### config.mk
export PLATFORM = asap7
export DESIGN_NAME = booth_mac_sequencer
export DESIGN_NICKNAME = d
export VERILOG_FILES = /design/src/rtl/booth_mac_sequencer_pkg.sv /design/src/rtl/booth_mac_sequencer_digit_encoder.sv /design/src/rtl/booth_mac_sequencer.sv
export SDC_FILE = /design/constraint.sdc
export NUM_CORES = 1
export LEC_CHECK = 0
export ABC_AREA = 0
export BUFFER_PORTS_ARGS = -buffer_cell BUFx2_ASAP7_75t_R
export CAP_MARGIN = 30
export CORE_MARGIN = 1.5
export CORE_UTILIZATION = 48
export CORNER = WC
export DETAILED_ROUTE_END_ITERATION = 16
export GPL_ROUTABILITY_DRIVEN = 0
export MAX_ROUTING_LAYER = M5
export PLACE_DENSITY = 0.79
export RECOVER_POWER = 50
export SLEW_MARGIN = 30
export SYNTH_ARGS = -nofsm -noshare
export SYNTH_HDL_FRONTEND = slang
export SYNTH_SLANG_ARGS = --single-unit
### constraint.sdc
# times in ps, capacitances in fF
create_clock -name Clk -period 765 [get_ports Clk]
set_input_delay 153 -clock Clk [delete_from_list [all_inputs] [get_ports Clk]]
set_output_delay 153 -clock Clk [all_outputs]
set_load 10 [all_outputs]
### src/rtl/booth_mac_sequencer_pkg.sv
// Shared definitions for the radix-4 Booth MAC sequencer: FSM encoding,
// Booth digit triples and the triple -> partial-product control mapping.
package booth_mac_sequencer_pkg;

    typedef enum logic [1:0] {
        ST_IDLE = 2'd0,
        ST_RUN  = 2'd1,
        ST_DONE = 2'd2
    } state_t;

    localparam logic [2:0] TRIPLE_Z0  = 3'b000;
    localparam logic [2:0] TRIPLE_P1A = 3'b001;
    localparam logic [2:0] TRIPLE_P1B = 3'b010;
    localparam logic [2:0] TRIPLE_P2  = 3'b011;
    localparam logic [2:0] TRIPLE_M2  = 3'b100;
    localparam logic [2:0] TRIPLE_M1A = 3'b101;
    localparam logic [2:0] TRIPLE_M1B = 3'b110;
    localparam logic [2:0] TRIPLE_Z1  = 3'b111;

    typedef struct packed {
        logic shift;
        logic neg;
        logic zero;
    } booth_ctrl_t;

    function automatic booth_ctrl_t booth_decode(input logic [2:0] triple);
        booth_ctrl_t ctrl;
        ctrl = '{shift: 1'b0, neg: 1'b0, zero: 1'b1};
        case (triple)
            TRIPLE_Z0, TRIPLE_Z1:   ctrl = '{shift: 1'b0, neg: 1'b0, zero: 1'b1};
            TRIPLE_P1A, TRIPLE_P1B: ctrl = '{shift: 1'b0, neg: 1'b0, zero: 1'b0};
            TRIPLE_P2:              ctrl = '{shift: 1'b1, neg: 1'b0, zero: 1'b0};
            TRIPLE_M2:              ctrl = '{shift: 1'b1, neg: 1'b1, zero: 1'b0};
            TRIPLE_M1A, TRIPLE_M1B: ctrl = '{shift: 1'b0, neg: 1'b1, zero: 1'b0};
            default:                ctrl = '{shift: 1'b0, neg: 1'b0, zero: 1'b1};
        endcase
        return ctrl;
    endfunction

endpackage

### src/rtl/booth_mac_sequencer_digit_encoder.sv
// Combinational Booth radix-4 digit encoder: 3-bit multiplier window to
// Shift/Negation/Zero controls for the partial-product unit.
module booth_digit_encoder
    import booth_mac_sequencer_pkg::*;
(
    input  logic [2:0] triple,
    output logic       shift,
    output logic       neg,
    output logic       zero
);

    booth_ctrl_t ctrl_s;

    // Decode the current digit window.
    always_comb begin
        ctrl_s = booth_decode(triple);
        shift  = ctrl_s.shift;
        neg    = ctrl_s.neg;
        zero   = ctrl_s.zero;
    end

endmodule

### src/rtl/booth_mac_sequencer.sv
// Multi-cycle radix-4 Booth MAC controller: issues one Booth digit per cycle
// to an external partial-product unit and accumulates the weighted results.
module booth_mac_sequencer
    import booth_mac_sequencer_pkg::*;
#(
    parameter int WIDTH     = 4,
    parameter int ACC_WIDTH = 12
) (
    input  logic                 Clk,
    input  logic                 Reset,
    input  logic                 InValid,
    output logic                 InReady,
    input  logic [WIDTH-1:0]     InMultiplicant,
    input  logic [WIDTH-1:0]     InMultiplier,
    input  logic                 InClear,
    output logic [WIDTH-1:0]     PpMultiplicant,
    output logic                 PpShift,
    output logic                 PpNegation,
    output logic                 PpZero,
    input  logic [WIDTH:0]       PpResult,
    output logic                 OutValid,
    input  logic                 OutReady,
    output logic [ACC_WIDTH-1:0] OutAcc,
    output logic                 OutRangeErr
);

    localparam int ND    = WIDTH / 2;
    localparam int CNT_W = $clog2(ND) + 1;

    state_t                 state_r;
    state_t                 state_s;
    logic [WIDTH-1:0]       mcand_r;
    logic [WIDTH:0]         mplier_r;   // multiplier with implicit b[-1]=0 appended
    logic [ACC_WIDTH-1:0]   acc_r;
    logic [CNT_W-1:0]       cnt_r;
    logic                   err_r;

    logic [CNT_W:0]         shamt_s;
    logic [2:0]             triple_s;
    logic                   enc_shift_s;
    logic                   enc_neg_s;
    logic                   enc_zero_s;
    logic                   last_s;
    logic                   range_s;
    logic [ACC_WIDTH-1:0]   pp_ext_s;
    logic [ACC_WIDTH-1:0]   pp_weighted_s;

    assign shamt_s  = {cnt_r, 1'b0};
    assign triple_s = 3'(mplier_r >> shamt_s);

    booth_digit_encoder u_enc (
        .triple (triple_s),
        .shift  (enc_shift_s),
        .neg    (enc_neg_s),
        .zero   (enc_zero_s)
    );

    // Partial-product controls, weighting and range check of the current digit.
    always_comb begin
        PpShift       = 1'b0;
        PpNegation    = 1'b0;
        PpZero        = 1'b1;
        if (state_r == ST_RUN) begin
            PpShift    = enc_shift_s;
            PpNegation = enc_neg_s;
            PpZero     = enc_zero_s;
        end else begin
            PpShift    = 1'b0;
            PpNegation = 1'b0;
            PpZero     = 1'b1;
        end
        last_s        = (cnt_r == CNT_W'(ND - 1));
        // -2 times the most negative multiplicand overflows WIDTH+1 bits.
        range_s       = enc_shift_s & enc_neg_s &
                        (mcand_r == {1'b1, {(WIDTH-1){1'b0}}});
        pp_ext_s      = {{(ACC_WIDTH-WIDTH-1){PpResult[WIDTH]}}, PpResult};
        pp_weighted_s = pp_ext_s << shamt_s;
    end

    // State register.
    always_ff @(posedge Clk or posedge Reset) begin
        if (Reset) begin
            state_r <= ST_IDLE;
        end else begin
            state_r <= state_s;
        end
    end

    // Next-state logic.
    always_comb begin
        state_s = state_r;
        case (state_r)
            ST_IDLE: begin
                if (InValid) state_s = ST_RUN;
                else         state_s = ST_IDLE;
            end
            ST_RUN: begin
                if (last_s) state_s = ST_DONE;
                else        state_s = ST_RUN;
            end
            ST_DONE: begin
                if (OutReady) state_s = ST_IDLE;
                else          state_s = ST_DONE;
            end
            default: state_s = ST_IDLE;
        endcase
    end

    // Operand latch, digit counter, accumulator and range flag.
    always_ff @(posedge Clk or posedge Reset) begin
        if (Reset) begin
            mcand_r  <= {WIDTH{1'b0}};
            mplier_r <= {(WIDTH+1){1'b0}};
            acc_r    <= {ACC_WIDTH{1'b0}};
            cnt_r    <= {CNT_W{1'b0}};
            err_r    <= 1'b0;
        end else begin
            case (state_r)
                ST_IDLE: begin
                    if (InValid) begin
                        mcand_r  <= InMultiplicant;
                        mplier_r <= {InMultiplier, 1'b0};
                        cnt_r    <= {CNT_W{1'b0}};
                        err_r    <= 1'b0;
                        if (InClear) acc_r <= {ACC_WIDTH{1'b0}};
                    end
                end
                ST_RUN: begin
                    acc_r <= acc_r + pp_weighted_s;
                    cnt_r <= cnt_r + CNT_W'(1);
                    if (range_s) err_r <= 1'b1;
                end
                ST_DONE: begin
                    acc_r <= acc_r;
                end
                default: begin
                    cnt_r <= {CNT_W{1'b0}};
                end
            endcase
        end
    end

    assign InReady        = (state_r == ST_IDLE);
    assign OutValid       = (state_r == ST_DONE);
    assign OutAcc         = acc_r;
    assign OutRangeErr    = err_r;
    assign PpMultiplicant = mcand_r;

endmodule

; Yosys cells after proc, flatten, opt, wreduce, memory -nomap -nowiden
; Memory sizes are Yosys's and may differ from the RTL's.
; Cells that the tools add are included.
[word_totals]
latchBits = 0
rom_bits = 24
inputBits = 18
wordCells = 42
ramBits = 0
regBits = 25
n_memories = 1
output_inout_bits = 22
[classes]
magnitude_cmp = 0
add_sub_neg = 2
div_mod_pow = 0
n_mul = 0
n_reduce_logical = 6
n_eq_ne = 7
bitwise = 3
shifts = 2
n_mux = 15
[mem_list]
columns = name, depth, width, rd, rd_clocked_by_memory_dff, wr, line
row1 = (no name shown), 8, 3, 1, 0, 0, booth_mac_sequencer_pkg.sv:29  ; case (triple)
[op_table]
columns = operator, n
row1 = $mux W12, 2
row2 = $pmux W12 S2, 1
row3 = $add A12 B12 Y12, 1
row4 = $pmux W2 S3, 2
row5 = $shl A12 B3 Y12, 1
row6 = $mux W1, 6
row7 = $mux W2, 3
row8 = $reduce_and A3 Y1, 2
row9 = $shr A5 B3 Y3, 1
row10 = $eq A2 B1 Y1 const B, 2
row11 = $eq A4 B4 Y1 const B, 1
row12 = $ne A2 B2 Y1 const B, 2
row13 = $reduce_and A2 Y1, 2
row14 = $add A2 B1 Y2 const B, 1
row15 = $and A1 B1 Y1, 2
row16 = $eq A2 B2 Y1 const B, 1
row17 = $logic_not A2 Y1, 1
row18 = $ne A2 B1 Y1 const B, 1
row19 = $pmux W1 S2, 1
row20 = $reduce_bool A2 Y1, 1
row21 = $not A1 Y1, 1

; Depth between registers and ports, before layout
; Gate-level depths: netlist of run 1.
; An unclocked memory read counts as a cell.
[logic_depth]
ltp_word = 6
depth_mapped = 13

; By module
; From an unflattened synthesis of run 1, not the netlist that was laid out.
[unflattened]
hier_cells = 255
hier_area_um2 = 31.916
[modules_own_cells]
columns = mod, instances, area_per_inst_um2, cells_per_inst, seq_area_each_um2
row1 = booth_mac_sequencer, 1, 31.274, 248, 9.477
row2 = booth_digit_encoder, 1, 0.642, 7, 0.000

; Least setup slack after synthesis of run 1
; OpenSTA, ideal clock, no wires.
[synth_path]
kind = register to register
startpoint = register cnt_r[0]
endpoint = register acc_r[10] (netlist: OutAcc[10])
period_less_slack_ps = 635.0
setup_time_ps = 33.0
arrival_time_ps = 602.0
stages_incl_launch_ff = 14
path_slack_ps = 130.0
path_buffers = 4
cell_sequence = DFFASRHQNx1 -> BUFx6f -> BUFx12f -> BUFx2 -> AND3x1 -> AND2x2 -> FAx1 -> MAJx2 -> MAJx2 -> OA31x2 -> AO21x1 -> XOR2x2 -> AO32x1 -> BUFx3
[synth_via]
elab_chain_len = 3
[synth_rtl]
columns = element, line
row1 = from (decl), booth_mac_sequencer.sv:35  ; logic [CNT_W-1:0] cnt_r;
row2 = from (signal assigned), booth_mac_sequencer.sv:115  ; cnt_r <= {CNT_W{1'b0}};
row3 = from (signal assigned), booth_mac_sequencer.sv:123  ; cnt_r <= {CNT_W{1'b0}};
row4 = from (signal assigned), booth_mac_sequencer.sv:130  ; cnt_r <= cnt_r + CNT_W'(1);
row5 = $shl A12 B3 Y12, booth_mac_sequencer.sv:77  ; pp_weighted_s = pp_ext_s << shamt_s;
row6 = $add A12 B12 Y12, booth_mac_sequencer.sv:129  ; acc_r <= acc_r + pp_weighted_s;
row7 = $pmux W12 S2, booth_mac_sequencer.sv:118  ; case (state_r)
row8 = to (signal assigned), booth_mac_sequencer.sv:125  ; if (InClear) acc_r <= {ACC_WIDTH{1'b0}};
row9 = to (signal assigned), booth_mac_sequencer.sv:129
row10 = to (signal assigned), booth_mac_sequencer.sv:134  ; acc_r <= acc_r;
row11 = to (decl), booth_mac_sequencer.sv:34  ; logic [ACC_WIDTH-1:0] acc_r;
; No other way between the ends.
; A chain may end at the register's enable or synchronous reset.

; Worst setup path in the final report of run 1
[layout_path]
startpoint = register cnt_r[1]
endpoint = output port PpNegation
[layout_via]
elab_chain_len = 3
[layout_rtl]
columns = element, line
row1 = $shr A5 B3 Y3, booth_mac_sequencer.sv:49  ; assign triple_s = 3'(mplier_r >> shamt_s);
row2 = $mem_v2 Z8 W3, --
row3 = $mux W1, booth_mac_sequencer.sv:63  ; if (state_r == ST_RUN) begin
row4 = to (decl), booth_mac_sequencer.sv:18  ; output logic PpNegation,
; No other way between the ends.

==> summary.md, run 1 <==
| Metric | Value |
|---|---|
| Gate Count Post-Synth | about 270 |
| Die H | 11.4 um |
| Reg-to-reg slack, setup | 120 ps |
| Hold WC Path Type | flop to flop |
| Reg-to-reg startpoint | cnt_r[1] |
| Wire per inst | about 1.8 um |
| Drt initial violations | 42 |
| Share of cells above drive strength 1 | 0.409 |
| Most frequent cells in the layout | BUFx2, INVx1, DFFASRHQNx1, TIEHIx1, NAND2x1 |
| Seq/Total Area, Yosys | 0.282 |
| Hold-fix buffers, CTS | 0 |
| Total gr overflow | 0 |
| Fin nets | about 340 |
| Die area | ~130 um2 |
| Endpoint, Worst Hold | OutAcc[2] |
| Reg2reg path depth | 9 |
| Worst Hold Launch | OutAcc[2] |
| Setup violators final | 0 |
| Max-cap violations | 0 |
| Commonest non-fill, non-tap cell in the layout | BUFx2 |
| TritonCTS clock tree | built |
| Post-route clock skew | 7.13 ps |
| Min Hold Slack | 91.7 ps |
| Static Leakage | 344 nW |
| CTS H-Tree Depth | 1 |
| Crit path max fanout | 15 |
| Synth top area cells | DFFASRHQNx1, OA21x2, NAND2x1 |
| First-pass GRT wire length | 1.11 mm |
| Clock slew at the register clock pins of the worst setup and hold paths | 68 ps |
| Cell taking the most area after synthesis | DFFASRHQNx1 |
| RSZ-0062 raised after global routing | false |
| DP Worst Slack | 106 ps |
| Total clock sinks | 25 |
| Total number of vias | 2551 |
| Ys Warns | 1 |
| Req. time, crit path | 612 ps |
| I/O Buffers | 39 |
| Setup TNS | 0 ps |
| Initial Util | 0.498 |
| Fillers | 383 |
| P per Cell Area | 9240 nW/um2 |
| First-pass iteration count of the detailed router | 3 |
| Remaining DRCs | 0 |
| Fin. max-slew vios | 0 |
| Multi-input combinational cell area | 20.5 um2 |
| Syn Area/Cell | 0.126 um2 |
| Worst R2R End | OutAcc[10] |
| DIE WIDTH | 11.4 um |
| Hold path cells | 1 |
| Startpoint types | flop |
| Row count | 30 |
| Vias per cell | approximately 6.7 |
| Dpl cells | 371 |
| Number of synthesized register bits | 25 |
| Total track usage | 0.0862 |
| Root buffer cell | BUFx2 |
| Yosys cell types | 39 |
| Setup slack after layout | 52.8 ps |
| HPWL after detailed placement | 548 um |
| Register area | 9.48 um2 |
| Core area | roughly 67 um2 |
| Fin crit period | 712 ps |
| Synth top area share | 0.282 |
| Vias in the first global route | 2361 |
| Skew-Pair Late Insertion Delay | 75 ps |
| Pin count of the biggest net entering global routing | 26 |
| Mapped cell area | 33.5 um2 |
| Setup CP Type | flop to output pin |
| CTS Buf Count | 3 |
| Asr flop ratio synth | 1.00 |
| Inserted Diodes | 0 |
| Endpoint type of the worst setup path | output pin |
| Worst slew margin | 0.424 |
| Routed Antenna Nets | 0 |
| Gates resized, CTS repair | 0 |
| Worst-Margin Slew | 184 ps |
| Final period util | 0.931 |
| Bufs on Longest Clock Path | 2 |
| Layout area overhead | 13.2% |
| Final wirelength | 691 um |
| CP arrival | 559 ps |
| FMAX | 1400 MHz |
| Primary FF master, synth | DFFASRHQNx1 |
| Peak supply drop | 1.86 mV |
| I/O pins | 40 |
| Total power | 0.351 mW |
| Status | finished clean |
| Final hold violation count | 0 |
| Final Non-Filler Cells | 378 |
how the worst max path moves through the flow:
stage	start	endpoint	cells past startpoint
floorplan	cnt_r[0]	OutAcc[10]	13
global placement	cnt_r[0]	PpNegation	7
detailed placement	cnt_r[0]	OutAcc[11]	9
CTS	cnt_r[0]	PpNegation	7
global route	cnt_r[1]	PpNegation	6
finish	cnt_r[1]	PpNegation	6
what timing repair did:
| action | CTS | global route |
|---|---|---|
| hold endpoints to repair | 0 | 0 |
| setup buffers | 0 | 3 |
| endpoints found under the setup margin | 0 | 1 |
where the power goes:
part           total [mW]  switching, mW  internal [mW]
sequential         0.0707         0.0189         0.0517
clock              0.0135        0.00933        0.00417
combinational       0.267          0.152          0.115
total               0.351          0.180          0.171
registers in the layout, summed over array words and instances (netlist names):
register / flops
OutAcc: 12
OutRangeErr: 1
PpMultiplicant: 4
cnt_r: 2
mplier_r: 4
state_r: 2
worst max-delay path, cell delays in order (launching register included):
cell	delay [ps]
DFFASRHQNx1	176
BUFx2	73
OA211x2	70
AO21x1	39
NAND2x1	17
AND4x1	48
BUFx2	60
layer usage:
metal  track usage  vias up  wire (um)
M1               -      989          -
M2           0.150     1403        264
M3           0.141      139        349
M4          0.0143       20         54
M5          0.0148        0         23
M6               -        0          0
M7               -        -          0
logic make-up after synthesis:
logic type | share of synthesized area
adder cells (fa/ha/maj) | 0.0374
AO/OA/AOI/OAI | 0.289
XOR/XNOR | 0.0726
AND/OR/NAND/NOR | 0.214
buffers and inverters | 0.104
other | 0.00130
flip-flops | 0.282
synthesized netlist by cell type, types with 2 or more instances:
cell type    count
AO21x1          21
OA21x2          22
NAND2x1         24
BUFx6f           3
DFFASRHQNx1     25
AO32x1           8
XOR2x2           6
OR3x1            7
NAND3x1          3
INVx2            4
MAJx2            8
AO221x1          2
AOI211x1         2
INVx1           28
XNOR2x1          2
AND4x1           4
BUFx2           17
OR4x1            2
AND3x1           8
AND2x2          10
OR5x1            3
OR2x2            8
OAI21x1          5
NOR2x1           5
XNOR2x2          7
OA211x2         10
AOI21x1         10
layout make-up:
class	instances	share of cell area
multi-input cells	186	0.541
flip-flops and latches	25	0.250
repair buffers	46	0.0887
well taps	60	0.0461
inverters	32	0.0384
tie cells	25	0.0288
clock buffers	4	0.00768
metrics by stage:
step | cell area [um2] | util
after floorplan | 34.6 | -
after global placement | 37.5 | 0.556
after detailed placement | 37.5 | 0.556
after CTS | 37.8 | 0.561
after global routing | 38.0 | 0.564
final | 38.0 | 0.564
(Power assumes the default switching activity.)
==> run 2: changes to the inputs <==
Settings changed: PLACE_DENSITY 0.79 to 0.81.
Clock period 765 ps to 620 ps, I/O delays scaled along.
==> summary.md, run 2 (synthesis gave the netlist of run 1 again) <==
| Metric | Value |
|---|---|
| Status | finished clean |
| Skew-Pair Late Insertion Delay | 77 ps (+3 ps) |
| Commonest non-fill, non-tap cell in the layout | BUFx2 |
| Final hold violation count | 0 (unchanged) |
| Max-cap violations | 0 (unchanged) |
| Root buffer cell | BUFx2 |
| Final period util | 0.976 |
| I/O pins | 40 (unchanged) |
| Final Non-Filler Cells | 383 (+1.3%) |
| Multi-input combinational cell area | 20.5 um2 (unchanged) |
| Hold path cells | 2 (+1) |
| Total gr overflow | 0 (unchanged) |
| Reg-to-reg slack, setup | 15 ps (-105 ps) |
| Bufs on Longest Clock Path | 2 (unchanged) |
| Crit path max-delay cell type | DFFASRHQNx1 |
| Vias per cell | 6.78 (+0.40%) |
| Fin crit period | 605 ps |
| Inserted Diodes | 0 (unchanged) |
| Reg-to-reg startpoint | cnt_r[1] |
| Vias in the first global route | 2497 (+5.8%) |
| Drt initial violations | 62 (+48%) |
| Hold-fix buffers, CTS | 0 (unchanged) |
| Min Hold Slack | 64.2 ps (-27.5 ps) |
| Startpoint types | flop |
| Worst R2R End | OutAcc[7] |
| Hold WC Path Type | input pin to flop |
| Share of cells above drive strength 1 | 0.418 (+0.00915) |
| Total track usage | 0.0881 (+0.00188) |
| Fillers | 376 (-1.8%) |
| Clock slew at the register clock pins of the worst setup and hold paths | 74 ps (+6 ps) |
| Core area | 67.4 um2 (unchanged) |
| Worst path most repeated cell | OA211x2 |
| Row count | 30 (unchanged) |
| Crit path max fanout | 7 (-8) |
| Worst slew margin | 0.440 (+0.0159) |
| TritonCTS clock tree | built |
| Endpoint, Worst Hold | PpMultiplicant[3] |
| Max reg flops | 12 (unchanged) |
| DIE WIDTH | 11.4 um (unchanged) |
| Register area | 9.48 um2 (unchanged) |
| Static Leakage | 355 nW (+3.2%) |
| Remaining DRCs | 0 (unchanged) |
| Dpl cells | 378 (+1.9%) |
| I/O Buffers | 39 (unchanged) |
| FMAX | about 1700 MHz |
| First-pass iteration count of the detailed router | 4 (+1) |
| Initial Util | 0.498 (unchanged) |
| Pin count of the biggest net entering global routing | 16 (-38%) |
| Peak supply drop | 2.47 mV (+33%) |
| Setup TNS | 0 ps (unchanged) |
| Crit path cell chain | BUFx2 > BUFx3 > OA211x2 > OA221x2 > NAND3x1 > OA22x2 > AND2x2 > XOR2x2 > OA211x2 > AOI21x1 |
| Most frequent cells in the layout | BUFx2, INVx1, DFFASRHQNx1, TIEHIx1, NAND2x1 |
| Fin nets | 343 (+1.5%) |
| Wire per inst | 1.83 um (about the same) |
| Worst-Margin Slew | 179 ps (-5.10 ps) |
| Die area | 129 um2 (unchanged) |
| Final wirelength | 700 um (+1.3%) |
| Die H | 11.4 um (unchanged) |
| Routed Antenna Nets | 0 (unchanged) |
| Total clock sinks | 25 (unchanged) |
| Largest stage delay, worst path | 118 ps (-58 ps) |
| Req. time, crit path | 667 ps (+55 ps) |
| CTS Buf Count | 3 (unchanged) |
| Fin. max-slew vios | 0 (unchanged) |
| Layout area overhead | 14.9% |
| Total number of vias | 2595 (+1.7%) |
| CTS H-Tree Depth | 1 (unchanged) |
| Endpoint type of the worst setup path | flop |
| HPWL after detailed placement | 561 um (+2.4%) |
| RSZ-0062 raised after global routing | false |
| Setup CP Type | flop to flop |
| Reg2reg path depth | 10 (+1) |
| Worst Hold Launch | InMultiplicant[3] |
| Post-route clock skew | 10.3 ps (+3.16 ps) |
| CP arrival | 652 ps (+93 ps) |
| First-pass GRT wire length | 1.14 mm (+2.9%) |
| Setup violators final | 0 (unchanged) |
| P per Cell Area | 11400 nW/um2 (+24%) |
==> run 2: cell count changes in the layout (fill, tap and decap cells not counted) <==
cell	change
BUFx10	+1
BUFx5	+1
BUFx2	+2
BUFx3	+1
==> run 2: per-stage QoR <==
step           setup WS [ps]  total power [mW]   util  area, um2
6_report                15.0             0.441  0.572       38.5
2_1_floorplan          0.942             0.393      -       34.7
3_3_place_gp            30.9             0.415  0.565       38.0
5_1_grt                0.823             0.456  0.572       38.5
4_1_cts                 9.25             0.440  0.572       38.5
3_5_place_dp            26.2             0.418  0.565       38.0
==> run 2: layout make-up <==
| class | instances | area share |
|---|---|---|
| clock buffers | 4 | 0.0110 |
| flip-flops and latches | 25 | 0.246 |
| multi-input cells | 186 | 0.533 |
| inverters | 32 | 0.0378 |
| tie cells | 25 | 0.0284 |
| repair buffers | 51 | 0.0984 |
| well taps | 60 | 0.0454 |
==> run 2: worst max-delay path by stage <==
stage                     slack (ps)          to  depth (start not counted)   startpoint
after floorplan                  0.9  OutAcc[10]                         13     cnt_r[1]
after global placement            31   OutAcc[7]                         10  PpResult[1]
after detailed placement          26   OutAcc[7]                         10  PpResult[1]
after CTS                          9  PpNegation                          7     cnt_r[0]
after global routing             0.8   OutAcc[7]                         10     cnt_r[1]
final                             15   OutAcc[7]                         10     cnt_r[1]
==> run 2: power breakdown <==
part           switching (mW)  total (mW)  internal (mW)
Sequential             0.0176      0.0814         0.0638
Combinational           0.194       0.338          0.144
Clock                  0.0119      0.0212        0.00925
==> run 2: routing by layer <==
layer,track usage,vias up,wire [um]
M2,0.151,1436,258
M4,0.0168,20,59
M7,-,-,0
M5,0.0154,0,24
M6,-,0,0
M1,-,1000,-
M3,0.144,139,358
==> run 2: what timing repair did <==
action                                  4_1_cts  5_1_grt
setup buffers                                 1        0
resized for setup                             0        1
pin swaps                                     0        0
endpoints found under the setup margin        2        1
==> run 2: critical path, delay by kind of cell, from the launching register on <==
family,cells,cell delay (ps)
AO/OA/AOI/OAI,5,232
XOR/XNOR,1,48
AND/OR/NAND/NOR,2,76
flip-flops,1,118
buffers and inverters,2,98
==> run 3: changes to the inputs <==
Settings changed: RECOVER_POWER 50 to 25, SKIP_CTS_REPAIR_TIMING set to 1.
==> summary.md, run 3 (synthesis gave the netlist of run 1 again) <==
| Metric | Value |
|---|---|
| Max-cap violations | 0 (unchanged) |
| Clock slew at the register clock pins of the worst setup and hold paths | 73 ps (about the same) |
| Die H | 11.4 um (unchanged) |
| Crit path max fanout | 15 (+8) |
| Layout area overhead | 14.9% (unchanged) |
| FMAX | 1660 MHz (+0.57%) |
| Routed Antenna Nets | 0 (unchanged) |
| Reg-to-reg startpoint | cnt_r[0] |
| Most frequent cells in the layout | BUFx2, INVx1, DFFASRHQNx1, TIEHIx1, NAND2x1 |
| Crit path max-delay cell type | DFFASRHQNx1 |
| CP arrival | 649 ps (-3 ps) |
| Static Leakage | 355 nW (unchanged) |
| CTS Buf Count | 3 (unchanged) |
| I/O pins | 40 (unchanged) |
| Vias in the first global route | 2494 (-0.12%) |
| Fillers | 375 (-0.27%) |
| Wire per inst | 1.81 um (-0.71%) |
| Reg-to-reg slack, setup | 18 ps (+3 ps) |
| Crit path cell chain | BUFx5 > INVx2 > AOI21x1 > OR2x2 > MAJx2 > OR4x1 > AND2x2 > XOR2x2 > OA211x2 > AOI21x1 |
| Total track usage | 0.0880 (about the same) |
| Inserted Diodes | 0 (unchanged) |
| DIE WIDTH | 11.4 um (unchanged) |
| Peak supply drop | 2.47 mV (+0.24%) |
| Worst path most repeated cell | AOI21x1 |
| RSZ-0062 raised after global routing | false |
| Die area | 129 um2 (unchanged) |
| Total gr overflow | 0 (unchanged) |
| Final wirelength | 695 um (-0.71%) |
| Root buffer cell | BUFx2 |
| First-pass GRT wire length | 1.14 mm (about the same) |
| Row count | 30 (unchanged) |
| Endpoint, Worst Hold | PpMultiplicant[3] |
| M4 routed WL | 55 um (-6.8%) |
| Post-DP Area | 38.0 um2 (unchanged) |
| Worst-Margin Slew | 180 ps (+0.884 ps) |
| Hold path cells | 2 (unchanged) |
| Setup violators final | 0 (unchanged) |
| P per Cell Area | 11400 nW/um2 (about the same) |
| Worst Hold Launch | InMultiplicant[3] |
| Req. time, crit path | 668 ps (about the same) |
| Final hold violation count | 0 (unchanged) |
| Status | finished clean |
| Drt initial violations | 54 (-13%) |
| First-pass iteration count of the detailed router | 4 (unchanged) |
| Hold WC Path Type | input pin to flop |
| Core area | 67.4 um2 (unchanged) |
| Pin count of the biggest net entering global routing | 16 (unchanged) |
| TritonCTS clock tree | built |
| Worst R2R End | OutAcc[7] |
| Initial Util | 0.498 (unchanged) |
| Setup TNS | 0 ps (unchanged) |
| Startpoint types | flop |
| CTS H-Tree Depth | 1 (unchanged) |
| WL M3 | 354 um (-1.1%) |
| Setup CP Type | flop to flop |
| Skew-Pair Late Insertion Delay | 77 ps (about the same) |
| Post-route cell area | 38.5 um2 (unchanged) |
| Total number of vias | 2563 (-1.2%) |
| Fin crit period | 602 ps (-3.45 ps) |
| Bufs on Longest Clock Path | 2 (unchanged) |
| Endpoint type of the worst setup path | flop |
| Worst slew margin | 0.437 (-0.00276) |
| Post-route clock skew | 9.55 ps (-0.744 ps) |
| Largest stage delay, worst path | 109 ps (-9 ps) |
| Vias per cell | 6.69 (-1.2%) |
| Max reg flops | 12 (unchanged) |
| WL M2 | 260 um (+0.78%) |
| Reg2reg path depth | 10 (unchanged) |
| Fin. max-slew vios | 0 (unchanged) |
| Remaining DRCs | 0 (unchanged) |
| HPWL after detailed placement | 561 um (unchanged) |
| I/O Buffers | 39 (unchanged) |
| Share of cells above drive strength 1 | 0.418 (unchanged) |
| Commonest non-fill, non-tap cell in the layout | BUFx2 |
| Fin nets | 343 (unchanged) |
| Total clock sinks | 25 (unchanged) |
| Final period util | 0.970 (-0.00557) |
==> run 3: worst max-delay path: cells and delay by family, from the launching register on <==
kind	cells	cell delay, ps
simple gates	3	159
flops	1	109
compound gates	3	102
fa+ha+maj	1	55
buf+inv	2	98
xor+xnor	1	47
==> run 3: layout make-up <==
| cell class | count | area [um2] | share of cell area |
|---|---|---|---|
| Clock buffer | 4 | 0.423 | 0.0110 |
| Inverter | 32 | 1.46 | 0.0378 |
| Multi-Input combinational cell | 186 | 20.5 | 0.533 |
| Sequential cell | 25 | 9.48 | 0.246 |
| Tap cell | 60 | 1.75 | 0.0454 |
| Tie cell | 25 | 1.09 | 0.0284 |
| Timing Repair Buffer | 51 | 3.79 | 0.0984 |
==> run 3: power breakdown <==
part	internal (mW)	switching [mW]
combinational	0.144	0.194
sequential	0.0638	0.0174
clock	0.00925	0.0119
total	0.217	0.224
==> run 3: how the worst max path moves through the flow <==
stage | start | end | slack, ps
6_report | cnt_r[0] | OutAcc[7] | 18
5_1_grt | cnt_r[0] | PpNegation | 1
4_1_cts | cnt_r[1] | PpNegation | -36
3_5_place_dp | PpResult[1] | OutAcc[7] | 26
3_3_place_gp | PpResult[1] | OutAcc[7] | 31
2_1_floorplan | cnt_r[1] | OutAcc[10] | 0.9
==> run 3: layer usage <==
metal | up-vias | track usage | part of all wire
M2 | 1404 | 0.151 | 0.37
M4 | 24 | 0.0168 | 0.079
M3 | 136 | 0.144 | 0.51
M7 | - | - | 0
M1 | 999 | - | -
M5 | 0 | 0.0154 | 0.036
M6 | 0 | - | 0
==> run 3: stage by stage <==
stage | util | worst slack, ps | hold WS (ps) | total power, mW | instances
after floorplan | - | 0.942 | 89.3 | 0.393 | 290
after global placement | 0.565 | 30.9 | 94.0 | 0.415 | 378
after detailed placement | 0.565 | 26.2 | 95.1 | 0.418 | 378
after CTS | 0.571 | -35.6 | 66.5 | 0.439 | 382
after global routing | 0.572 | 1.08 | 60.6 | 0.456 | 383
final | 0.572 | 18.5 | 64.9 | 0.441 | 383
